[src/rtl/klp_lsu_pkg.sv]
// Shared encodings for the load/store unit: access sizes, FSM states and the
// alignment rule used to reject requests before touching memory.
package klp_lsu_pkg;

    localparam logic [1:0] SZ_B = 2'b00;
    localparam logic [1:0] SZ_H = 2'b01;
    localparam logic [1:0] SZ_W = 2'b10;

    localparam logic [2:0] ST_IDLE = 3'd0;
    localparam logic [2:0] ST_RD   = 3'd1;
    localparam logic [2:0] ST_MRG  = 3'd2;
    localparam logic [2:0] ST_WR   = 3'd3;
    localparam logic [2:0] ST_RESP = 3'd4;

    // size 2'b11 is not a legal access and is reported like a misalignment
    function automatic logic is_misaligned(input logic [1:0] size, input logic [1:0] addr_lo);
        case (size)
            SZ_B:    return 1'b0;
            SZ_H:    return addr_lo[0];
            SZ_W:    return addr_lo != 2'b00;
            default: return 1'b1;
        endcase
    endfunction

endpackage

[src/rtl/klp_lsu_lane.sv]
// Byte-lane datapath: extracts and extends load data from a memory word, and
// merges sub-word store data into a previously read word.
module klp_lsu_lane
    import klp_lsu_pkg::*;
#(
    parameter int XLEN = 32
) (
    input  logic [XLEN-1:0] word_i,
    input  logic [XLEN-1:0] wdata_i,
    input  logic [1:0]      addr_lo_i,
    input  logic [1:0]      size_i,
    input  logic            unsigned_i,
    output logic [XLEN-1:0] load_o,
    output logic [XLEN-1:0] merge_o
);

    localparam int NB = XLEN / 8;

    logic [XLEN-1:0] shifted;

    // halfword accesses are aligned here, so a byte-granular shift also serves them
    assign shifted = word_i >> {addr_lo_i, 3'b000};

    always_comb begin
        case (size_i)
            SZ_B:    load_o = {{(XLEN-8){~unsigned_i & shifted[7]}}, shifted[7:0]};
            SZ_H:    load_o = {{(XLEN-16){~unsigned_i & shifted[15]}}, shifted[15:0]};
            default: load_o = word_i;
        endcase
    end

    for (genvar gi = 0; gi < NB; gi++) begin : g_byte
        logic       sel;
        logic [7:0] src;

        always_comb begin
            sel = 1'b1;
            src = wdata_i[8*gi +: 8];
            case (size_i)
                SZ_B: begin
                    sel = (addr_lo_i == 2'(gi % 4));
                    src = wdata_i[7:0];
                end
                SZ_H: begin
                    sel = (addr_lo_i[1] == 1'((gi / 2) % 2));
                    src = wdata_i[8*(gi % 2) +: 8];
                end
                default: ;
            endcase
        end

        assign merge_o[8*gi +: 8] = sel ? src : word_i[8*gi +: 8];
    end

endmodule

[src/rtl/klp_lsu.sv]
// Load/store unit: drives a single-port word memory, performing byte/half
// accesses by extraction on load and read-modify-write on store.
module klp_lsu
    import klp_lsu_pkg::*;
#(
    parameter int XLEN = 32,
    parameter int AW   = 32
) (
    input  logic            clk,
    input  logic            rst_n,
    input  logic            req_valid,
    output logic            req_ready,
    input  logic            req_write,
    input  logic [1:0]      req_size,
    input  logic            req_unsigned,
    input  logic [XLEN-1:0] req_addr,
    input  logic [XLEN-1:0] req_wdata,
    output logic            resp_valid,
    output logic [XLEN-1:0] resp_rdata,
    output logic            resp_error,
    output logic [AW-1:0]   mem_addr,
    output logic            mem_write_enable,
    output logic [XLEN-1:0] mem_write_data,
    input  logic [XLEN-1:0] mem_read_data
);

    logic [2:0]      state_q,    state_d;
    logic            write_q,    write_d;
    logic [1:0]      size_q,     size_d;
    logic            uns_q,      uns_d;
    logic [1:0]      lo_q,       lo_d;
    logic [XLEN-1:0] wdata_q,    wdata_d;
    logic [AW-1:0]   maddr_q,    maddr_d;
    logic [XLEN-1:0] mwdata_q,   mwdata_d;
    logic [XLEN-1:0] rdata_q,    rdata_d;
    logic            err_q,      err_d;

    logic [XLEN-1:0] lane_load;
    logic [XLEN-1:0] lane_merge;

    klp_lsu_lane #(.XLEN(XLEN)) u_lane (
        .word_i     (mem_read_data),
        .wdata_i    (wdata_q),
        .addr_lo_i  (lo_q),
        .size_i     (size_q),
        .unsigned_i (uns_q),
        .load_o     (lane_load),
        .merge_o    (lane_merge)
    );

    always_comb begin
        state_d  = state_q;
        write_d  = write_q;
        size_d   = size_q;
        uns_d    = uns_q;
        lo_d     = lo_q;
        wdata_d  = wdata_q;
        maddr_d  = maddr_q;
        mwdata_d = mwdata_q;
        rdata_d  = rdata_q;
        err_d    = err_q;
        case (state_q)
            ST_IDLE: begin
                if (req_valid) begin
                    write_d = req_write;
                    size_d  = req_size;
                    uns_d   = req_unsigned;
                    lo_d    = req_addr[1:0];
                    wdata_d = req_wdata;
                    maddr_d = AW'(req_addr[XLEN-1:2]);
                    if (is_misaligned(req_size, req_addr[1:0])) begin
                        rdata_d = '0;
                        err_d   = 1'b1;
                        state_d = ST_RESP;
                    end else if (req_write && req_size == SZ_W) begin
                        mwdata_d = req_wdata;
                        state_d  = ST_WR;
                    end else begin
                        state_d = ST_RD;
                    end
                end
            end
            ST_RD:   state_d = ST_MRG;
            ST_MRG: begin
                if (write_q) begin
                    mwdata_d = lane_merge;
                    state_d  = ST_WR;
                end else begin
                    rdata_d = lane_load;
                    err_d   = 1'b0;
                    state_d = ST_RESP;
                end
            end
            ST_WR: begin
                rdata_d = '0;
                err_d   = 1'b0;
                state_d = ST_RESP;
            end
            default: state_d = ST_IDLE;
        endcase
    end

    always_ff @(posedge clk or negedge rst_n) begin
        if (!rst_n) begin
            state_q  <= ST_IDLE;
            write_q  <= 1'b0;
            size_q   <= 2'b00;
            uns_q    <= 1'b0;
            lo_q     <= 2'b00;
            wdata_q  <= '0;
            maddr_q  <= '0;
            mwdata_q <= '0;
            rdata_q  <= '0;
            err_q    <= 1'b0;
        end else begin
            state_q  <= state_d;
            write_q  <= write_d;
            size_q   <= size_d;
            uns_q    <= uns_d;
            lo_q     <= lo_d;
            wdata_q  <= wdata_d;
            maddr_q  <= maddr_d;
            mwdata_q <= mwdata_d;
            rdata_q  <= rdata_d;
            err_q    <= err_d;
        end
    end

    assign req_ready        = (state_q == ST_IDLE);
    assign resp_valid       = (state_q == ST_RESP);
    assign mem_write_enable = (state_q == ST_WR);
    assign mem_addr         = maddr_q;
    assign mem_write_data   = mwdata_q;
    assign resp_rdata       = rdata_q;
    assign resp_error       = err_q;

endmodule
[config.mk]
export PLATFORM = asap7
export DESIGN_NAME = klp_lsu
export DESIGN_NICKNAME = d
export VERILOG_FILES = /design/src/rtl/klp_lsu_pkg.sv /design/src/rtl/klp_lsu_lane.sv /design/src/rtl/klp_lsu.sv
export SDC_FILE = /design/constraint.sdc
export NUM_CORES = 1
export LEC_CHECK = 0
export ABC_CLOCK_PERIOD_IN_PS = 290
export BUFFER_PORTS_ARGS = -buffer_cell BUFx3_ASAP7_75t_R
export CAP_MARGIN = 20
export CORE_ASPECT_RATIO = 0.9
export CORE_MARGIN = 0.75
export CORE_UTILIZATION = 51
export CORNER = BC
export CTS_CLUSTER_DIAMETER = 8
export CTS_CLUSTER_SIZE = 20
export DETAILED_ROUTE_END_ITERATION = 10
export GPL_ROUTABILITY_DRIVEN = 0
export PLACE_DENSITY = 0.86
export SYNTH_ARGS = -nofsm -noshare
export SYNTH_HDL_FRONTEND = slang
export SYNTH_SLANG_ARGS = --single-unit
[constraint.sdc]
# times in ps, capacitances in fF
create_clock -name clk -period 290 [get_ports clk]
set_input_delay 87 -clock clk [delete_from_list [all_inputs] [get_ports clk]]
set_output_delay 87 -clock clk [all_outputs]
set_load 1 [all_outputs]
## Yosys cells after proc, flatten, opt, wreduce, memory -nomap -nowiden

Index checks and enable logic that the tools add are counted.

- Equal/unequal tests: 16
- Shifts and indexed selects: 1
- Muxes and demuxes: 33
- Bitwise gates (word level): 4
- Reduce and logical (&&, ||, !) cells: 12

Operators with widths:

| cell | count |
|---|---|
| $mux W32 | 7 |
| $pmux W32 S2 | 2 |
| $pmux W32 S3 | 1 |
| $mux W8 | 6 |
| $shr A32 B5 Y16 | 1 |
| $pmux W8 S2 | 1 |
| $pmux W3 S4 | 1 |
| $mux W3 | 3 |
| $ne A2 B2 Y1 const B | 4 |
| $pmux W1 S2 | 4 |
| $eq A2 B1 Y1 const B | 3 |
| $eq A2 B2 Y1 const B | 3 |
| $eq A3 B2 Y1 const B | 2 |
| $logic_not A2 Y1 | 3 |
| $pmux W1 S3 | 2 |
| $mux W1 | 5 |
| $reduce_and A5 Y1 | 1 |
| $ne A2 B1 Y1 const B | 2 |
| $reduce_and A4 Y1 | 1 |
| $reduce_bool A2 Y1 | 2 |
| $eq A3 B1 Y1 const B | 1 |
| $eq A3 B3 Y1 const B | 1 |
| $logic_not A3 Y1 | 1 |
| $reduce_bool A3 Y1 | 1 |
| other kinds (6) | 8 |

- Bits in registers: 136
- Word-level logic and storage cells: 76

## Depth between registers and ports, before layout

Gate-level depths: netlist of run 1.

- Depth in word-level cells: 7
- Depth in mapped cells: 9
- Gate-level depth less buffers: 6

## By module

A second synthesis of run 1 with hierarchy kept.

- Cell total of the unflattened synthesis: 934
- Area, all modules: 120.664 µm²

Modules (own cells, without submodules):

| module | instances | cells an instance | area each (µm²) | sequential area each (µm²) |
|---|---|---|---|---|
| klp_lsu | 1 | 671 | 93.662 | 51.555 |
| klp_lsu_lane | 1 | 263 | 27.002 | 0.000 |

## Least setup slack after synthesis of run 1

OpenSTA, ideal clock, no wires.

- Path kind: input to register
- From: input req_valid
- To: register mwdata_q[30] (netlist: mem_write_data[30])
- Setup time: 14.7 ps
- Arrival time: 222.4 ps
- Required time: 275.3 ps
- Setup slack: 52.9 ps
- Stages on the path: 8
- Cells stage by stage: BUFx2 INVx1 OR4x1 AO221x1 BUFx6f BUFx2 NAND2x1 OA21x2

- Cells in the longest elaborated chain, start to end: 2

Ends and longest elaborated chain:

| what | RTL line | source |
|---|---|---|
| start: declaration | klp_lsu.sv:11 | `input logic req_valid,` |
| $ne A2 B2 Y1 (no line) | -- |  |
| $reduce_and A5 Y1 (no line) | -- |  |
| end signal: assignment | klp_lsu.sv:123 | `mwdata_q <= mwdata_d;` |
| end: declaration | klp_lsu.sv:34 | `logic [XLEN-1:0] mwdata_q, mwdata_d;` |

No other way between the ends.
A chain may end at the register's enable or synchronous reset.

## Worst setup path in the final report of run 1

- From: register state_q[0]
- To: output req_ready

- Cells in the longest elaborated chain, start to end: 1

Ends and longest elaborated chain:

| what | RTL line | source |
|---|---|---|
| start: declaration | klp_lsu.sv:27 | `logic [2:0] state_q, state_d;` |
| start signal: assignment | klp_lsu.sv:116 | `state_q <= state_d;` |
| $logic_not A3 Y1 | klp_lsu.sv:129 | `assign req_ready = (state_q == ST_IDLE);` |
| end: declaration | klp_lsu.sv:12 | `output logic req_ready,` |

No other way between the ends.

==> results.sh, run 1 <==
export IMPL_fillCellCount=1148
export IMPL_die_x_um=17.43
export IMPL_drt_m2_wl_um=937
export IMPL_clk_pin_slew_worst_paths_ps=12
export IMPL_n_antenna_cell=0
export IMPL_dr_wl_m4_um=511
export IMPL_tightest_slew_ps=156.8
export IMPL_viasPerCell=7.344
export IMPL_vias=9591
export IMPL_yosysTopAreaCell="DFFASRHQNx1"
export IMPL_syn_to_final_growth_pct=25.25
export IMPL_cts_sinks=136
export IMPL_reg2reg_from="size_q[0]"
export IMPL_wirelength_um=2906
export IMPL_first_pass_iters=4
export IMPL_fin_crit_ps=284.3
export IMPL_pwr_density_cell_nw_per_um2=31710
export IMPL_reg2reg_to="resp_rdata[26]"
export IMPL_period_share_pct=98.04
export IMPL_place_area_um2=140.2
export IMPL_slew_viol_final=0
export IMPL_rows=52
export IMPL_fmax_mhz=3517
export IMPL_hold_path_class="input port to asynchronous set/reset pin"
export IMPL_synth_area_um2=116.5
export IMPL_dp_hpwl_um=2171
export IMPL_route_detailed_drc=0
export IMPL_cts_root_buffer="BUFx4"
export IMPL_ys_seq_elements=136
export IMPL_grt_usage_pct=12.81
export IMPL_hold_viol=0
export IMPL_syn_area_per_cell_um2=0.1329
export IMPL_routedWlPerCell_um=2.225
export IMPL_cts_tree="done"
export IMPL_num_io_pins=203
export IMPL_yosysSeqAreaShare_pct=44.24
export IMPL_drt_iter0_drc=297
export IMPL_core_area_um2=222.9
export IMPL_crit_type="register to output pin"
export IMPL_grt_overflow_total=0
export IMPL_max_vdd_ir_drop_v=0.01097
export IMPL_io_buffer_count=200
export IMPL_clk_latency_ps=63
export IMPL_maxCapViolCount=0
export IMPL_drive_gt1_share_pct=33.03
export IMPL_grt_pass1_vias=8688
export IMPL_rsz0062_at_grt="no"
export IMPL_start_util_pct=52.28
export IMPL_synth_distinct_cells=29
export IMPL_fin_skew_ps=3.635
export IMPL_final_setup_viol_count=0
export IMPL_synthesis_instances=877
export IMPL_wl_m3_um=1346
export IMPL_cts_buffers_inserted=17
export IMPL_endpoint_kind="output pin"
export IMPL_fin_nets=1292
export IMPL_start_kind="register"
export IMPL_r2r_slack_ps=38
export IMPL_leakage_nw=77.00
export IMPL_die_area_um2=276.2
export IMPL_grt_pass1_wl_um=4451
export IMPL_synthTopCellsByArea="DFFASRHQNx1 44%, AO21x1 9.5%, AND2x2 6.5%"
export IMPL_synth_top_cell_area_share_pct=44.24
export IMPL_timing_slew_headroom_pct=50.99
export IMPL_cts_buffer_depth=2
export IMPL_worstPathRequired_ps=203
export IMPL_timing_setup_tns_ps=0
export IMPL_ant_nets=0
export IMPL_final_cell_area_um2=146.0
export IMPL_critPathArrivalTime_ps=197
export IMPL_die_h_um=15.84
export IMPL_reg2reg_depth=5
export IMPL_synth_warnings=1
export IMPL_crit_path_max_fanout=41
export IMPL_cts_max_level=4
export IMPL_status="complete, no violations"
export IMPL_grt_max_degree=53
## power breakdown
| part | internal (mW) | switching (mW) | leakage [nW] | total (mW) |
|---|---|---|---|---|
| clock | 0.479 | 0.303 | 5.06 | 0.782 |
| sequential | 1.14 | 0.260 | 15.5 | 1.40 |
| combinational | 1.24 | 1.21 | 56.5 | 2.44 |
## state kept, by name, summed over array words and instances, names as in the netlist, 2 cells and up
register        cells
mem_write_data     32
resp_rdata         32
wdata_q            32
mem_addr           30
state_q             3
lo_q                2
size_q              2
## layer usage
metal,global-route usage [%],share of wire [%]
M6,0,0
M5,3.388,3.8
M3,24.38,46
M7,0,0
M4,6.381,18
M2,29.14,32
## area by class of cell
type / count / area [µm²] / share of cell area (%)
tie: 138 / 6.036 / 4.135
clock buffer: 25 / 4.855 / 3.326
sequential: 136 / 51.55 / 35.32
tap: 104 / 3.033 / 2.078
clock inverter: 7 / 0.6269 / 0.4295
inverter: 118 / 5.220 / 3.576
multi-input combinational: 549 / 54.02 / 37.01
timing repair buffer: 229 / 20.62 / 14.12
## placed cells by master, fill, tap and decap left out, types with 30 or more instances in the layout
| cell | instances |
|---|---|
| BUFx3 | 219 |
| DFFASRHQNx1 | 136 |
| TIEHIx1 | 136 |
| AO21x1 | 126 |
| INVx1 | 114 |
| AND2x2 | 86 |
| AND3x1 | 52 |
| NAND2x1 | 48 |
| NOR2x1 | 35 |
| OR3x1 | 30 |
## critical path: stages, from the launching register on
cell         delay, ps
DFFASRHQNx1         52
NAND3x1             20
INVx1               13
BUFx6f              24
BUFx3               21
## cell usage after synthesis (all sizes together)
master       n
AND2        86
AND3        52
AND4        19
AO21       127
AO211        1
AO221       16
AO32        26
AOI21        9
AOI211      20
BUF         72
DFFASRHQN  136
INV        118
NAND2       48
NAND3        1
NOR2        35
OA21        20
OA211       22
OAI21       17
OAI22        1
OR2          1
OR3         30
OR4         17
OR5          1
TIEHI        1
TIELO        1
## worst max path at each step
stage | to | from | slack [ps]
final | req_ready | state_q[0] | 6
after global routing | req_ready | state_q[0] | 0.1
after CTS | req_ready | state_q[0] | 1
after detailed placement | resp_rdata[0] | req_valid | 26
after global placement | resp_rdata[7] | req_valid | 29
after floorplan | mem_write_data[30] | req_valid | 53
## logic make-up after synthesis
logic type / Yosys count / share of synthesized area, %
compound gates: 259 / 24.03
buf+inv: 190 / 9.346
simple gates: 290 / 22.31
other cells: 2 / 0.07507
flops: 136 / 44.24
## stage by stage
step	setup slack (ps)	util (%)	instances	total power, mW	hold slack, ps
after CTS	1.019	65.40	1304	4.611	35.51
after global routing	0.1241	65.48	1306	4.770	32.87
after global placement	28.75	62.91	1271	3.794	38.34
final	5.674	65.48	1306	4.628	31.86
after detailed placement	26.31	62.91	1271	3.826	38.40
after floorplan	52.92	-	1013	3.272	36.91
## what timing repair did
item	in CTS	in global routing
setup endpoints to repair	1	1
setup buffers	1	2
gates cloned	0	0
resized for setup	0	0
hold buffers	0	0
No activity file was read; power rests on OpenSTA's default activity.
==> inputs of run 2 (changes only) <==
--- a/config.mk
+++ b/config.mk
@@ -6,7 +6,7 @@
 export NUM_CORES = 1
 export LEC_CHECK = 0
 export ABC_CLOCK_PERIOD_IN_PS = 290
-export BUFFER_PORTS_ARGS = -buffer_cell BUFx3_ASAP7_75t_R
+export BUFFER_PORTS_ARGS = -buffer_cell BUFx4_ASAP7_75t_R
 export CAP_MARGIN = 20
 export CORE_ASPECT_RATIO = 0.9
 export CORE_MARGIN = 0.75
@@ -17,6 +17,7 @@
 export DETAILED_ROUTE_END_ITERATION = 10
 export GPL_ROUTABILITY_DRIVEN = 0
 export PLACE_DENSITY = 0.86
+export SETUP_SLACK_MARGIN = 40.0
 export SYNTH_ARGS = -nofsm -noshare
 export SYNTH_HDL_FRONTEND = slang
 export SYNTH_SLANG_ARGS = --single-unit
==> run 2 against run 1 <==
Effect of this change: global-route usage up 0.25 points; via count is 1.9% higher; die area did not move; worst setup slack improved by 25 ps; clock-buffer cell count did not move; clock skew is 0.17 ps higher; maximum frequency grew 9.5%; critical endpoint is now mem_write_data[22]; first-iteration DRC count shrank 5.1%; flip-flop and latch count unchanged; clock power shrank 0.8%; critical path depth increased by 5.
==> results.sh, run 2 (synthesis gave the netlist of run 1 again) <==
export IMPL_n_antenna_cell=0
export IMPL_io_buffer_count=200
export IMPL_pwr_density_cell_nw_per_um2=31570
export IMPL_crit_type="register to register"
export IMPL_final_setup_viol_count=0
export IMPL_tightest_slew_ps=128.4
export IMPL_dr_wl_m4_um=530
export IMPL_grt_usage_pct=13.06
export IMPL_maxCapViolCount=0
export IMPL_route_detailed_drc=0
export IMPL_switching_power_mw=1.782
export IMPL_critPathArrivalTime_ps=317
export IMPL_die_x_um=17.43
export IMPL_grt_max_degree=64
export IMPL_slew_viol_final=0
export IMPL_crit_slowest_cell="DFFASRHQNx1"
export IMPL_drt_m2_wl_um=948
export IMPL_leakage_nw=79.68
export IMPL_clk_latency_ps=62
export IMPL_crit_path_max_fanout=52
export IMPL_hold_viol=0
export IMPL_wirelength_um=2970
export IMPL_start_util_pct=52.28
export IMPL_routedWlPerCell_um=2.255
export IMPL_syn_to_final_growth_pct=28.47
export IMPL_final_cell_area_um2=149.7
export IMPL_fin_crit_ps=259.6
export IMPL_pwr_share_seq_pct=29.4
export IMPL_hold_path_class="input port to asynchronous set/reset pin"
export IMPL_fin_hold_ws_ps=34.61
export IMPL_vias=9769
export IMPL_cts_buffers_inserted=17
export IMPL_rows=52
export IMPL_cts_sinks=136
export IMPL_grt_pass1_wl_um=4558
export IMPL_viasPerCell=7.418
export IMPL_core_area_um2=222.9
export IMPL_stdcell_count=1317
export IMPL_fin_util_pct=67.17
export IMPL_cts_tree="done"
export IMPL_cts_buffer_depth=2
export IMPL_rsz0062_at_grt="yes"
export IMPL_combPwrFrac_pct=54.2
export IMPL_final_common_cell="BUFx4"
export IMPL_grt_overflow_total=0
export IMPL_internal_power_mw=2.944
export IMPL_placed_cells=1274
export IMPL_die_area_um2=276.2
export IMPL_timing_setup_tns_ps=0
export IMPL_fin_nets=1303
export IMPL_fmax_mhz=3852
export IMPL_timing_slew_headroom_pct=59.88
export IMPL_cts_max_level=4
export IMPL_period_share_pct=89.51
export IMPL_clk_pin_slew_worst_paths_ps=12
export IMPL_p_clk_share_pct=16.4
export IMPL_drt_iter0_drc=282
export IMPL_die_h_um=15.84
export IMPL_endpoint_kind="register"
export IMPL_layout_common_cells="199 x BUFx4, 136 x DFFASRHQNx1, 136 x TIEHIx1"
export IMPL_start_kind="register"
export IMPL_grt_pass1_vias=8704
export IMPL_max_stage_delay_ps=44
export IMPL_status="complete, no violations"
export IMPL_cp_common_cell="BUFx3"
export IMPL_fin_skew_ps=3.810
export IMPL_first_pass_iters=4
export IMPL_dp_hpwl_um=2205
export IMPL_place_area_um2=143.2
export IMPL_cts_root_buffer="BUFx4"
export IMPL_swShare_pct=37.70
export IMPL_crit_chain="BUFx3 -> INVx3 -> BUFx3 -> BUFx3 -> OR3x1 -> BUFx6f -> AND2x2 -> OR4x1 -> AND2x2"
export IMPL_drive_gt1_share_pct=34.05
export IMPL_max_vdd_ir_drop_v=0.01079
export IMPL_ant_nets=0
export IMPL_num_io_pins=203
export IMPL_worstPathRequired_ps=347
export IMPL_wl_m3_um=1375
==> run 2: cell types whose count changed in the layout (fill, tap and decap cells not counted), sizes merged <==
cell	change
BUF	+11
==> run 2: layout make-up <==
class	instances	area (µm²)
tie	138	6.036
fill	1178	73.18
clock buffer	25	4.797
inverter	118	5.278
tap	104	3.033
timing repair buffer	240	24.29
multi-input combinational	549	54.09
sequential	136	51.55
clock inverter	7	0.6415
==> run 2: final timing paths <==
| path | startpoint | to | slack, ps | cells after the start |
|---|---|---|---|---|
| setup / recovery | state_q[0] | mem_write_data[22] | 30 | 9 |
| hold / removal | rst_n | mem_write_data[24] | 35 | 1 |
| setup reg to reg | state_q[0] | mem_write_data[22] | 30 | 9 |
| hold reg to reg | resp_rdata[6] | resp_rdata[6] | 38 | 1 |
| max in group asynchronous | rst_n | resp_rdata[30] | 173 | 2 |
| min in group clk | resp_rdata[6] | resp_rdata[6] | 38 | 1 |
==> run 2: metal layers <==
| layer | share of wire (%) | up-vias | GRT usage (%) |
|---|---|---|---|
| M7 | 0 | - | 0 |
| M6 | 0.13 | 0 | 0.1843 |
| M5 | 3.7 | 2 | 3.253 |
| M4 | 18 | 126 | 5.767 |
| M3 | 46 | 969 | 24.73 |
| M2 | 32 | 5169 | 30.62 |
| M1 | - | 3503 | - |
==> run 2: worst max-delay path: cells and delay by family (launching register included) <==
family	cells	cell delay, ps
AND/OR/NAND/NOR	4	101
flip-flops	1	44
buffers and inverters	5	72
==> run 2: power by group through the flow <==
stage / Sequential, mW / Clock (mW) / Combinational (mW)
finish: 1.39 / 0.776 / 2.56
global route: 1.41 / 0.797 / 2.66
CTS: 1.39 / 0.776 / 2.54
detailed placement: 1.40 / 0 / 2.49
global placement: 1.40 / 0 / 2.46
floorplan: 1.36 / 0 / 1.91
==> run 2: timing repair <==
item | CTS | global route
setup buffers | 10 | 1
hold buffers | 0 | 0
pin swaps | 2 | 2
gates resized for setup | 7 | 1
endpoints found under the setup margin | 3 | 5
==> run 2: through the flow <==
step           power (mW)  setup WS, ps
6_report            4.726         30.42
5_1_grt             4.863         26.95
4_1_cts             4.705         32.46
3_5_place_dp        3.894         28.50
3_3_place_gp        3.862         31.09
2_1_floorplan       3.272         52.92
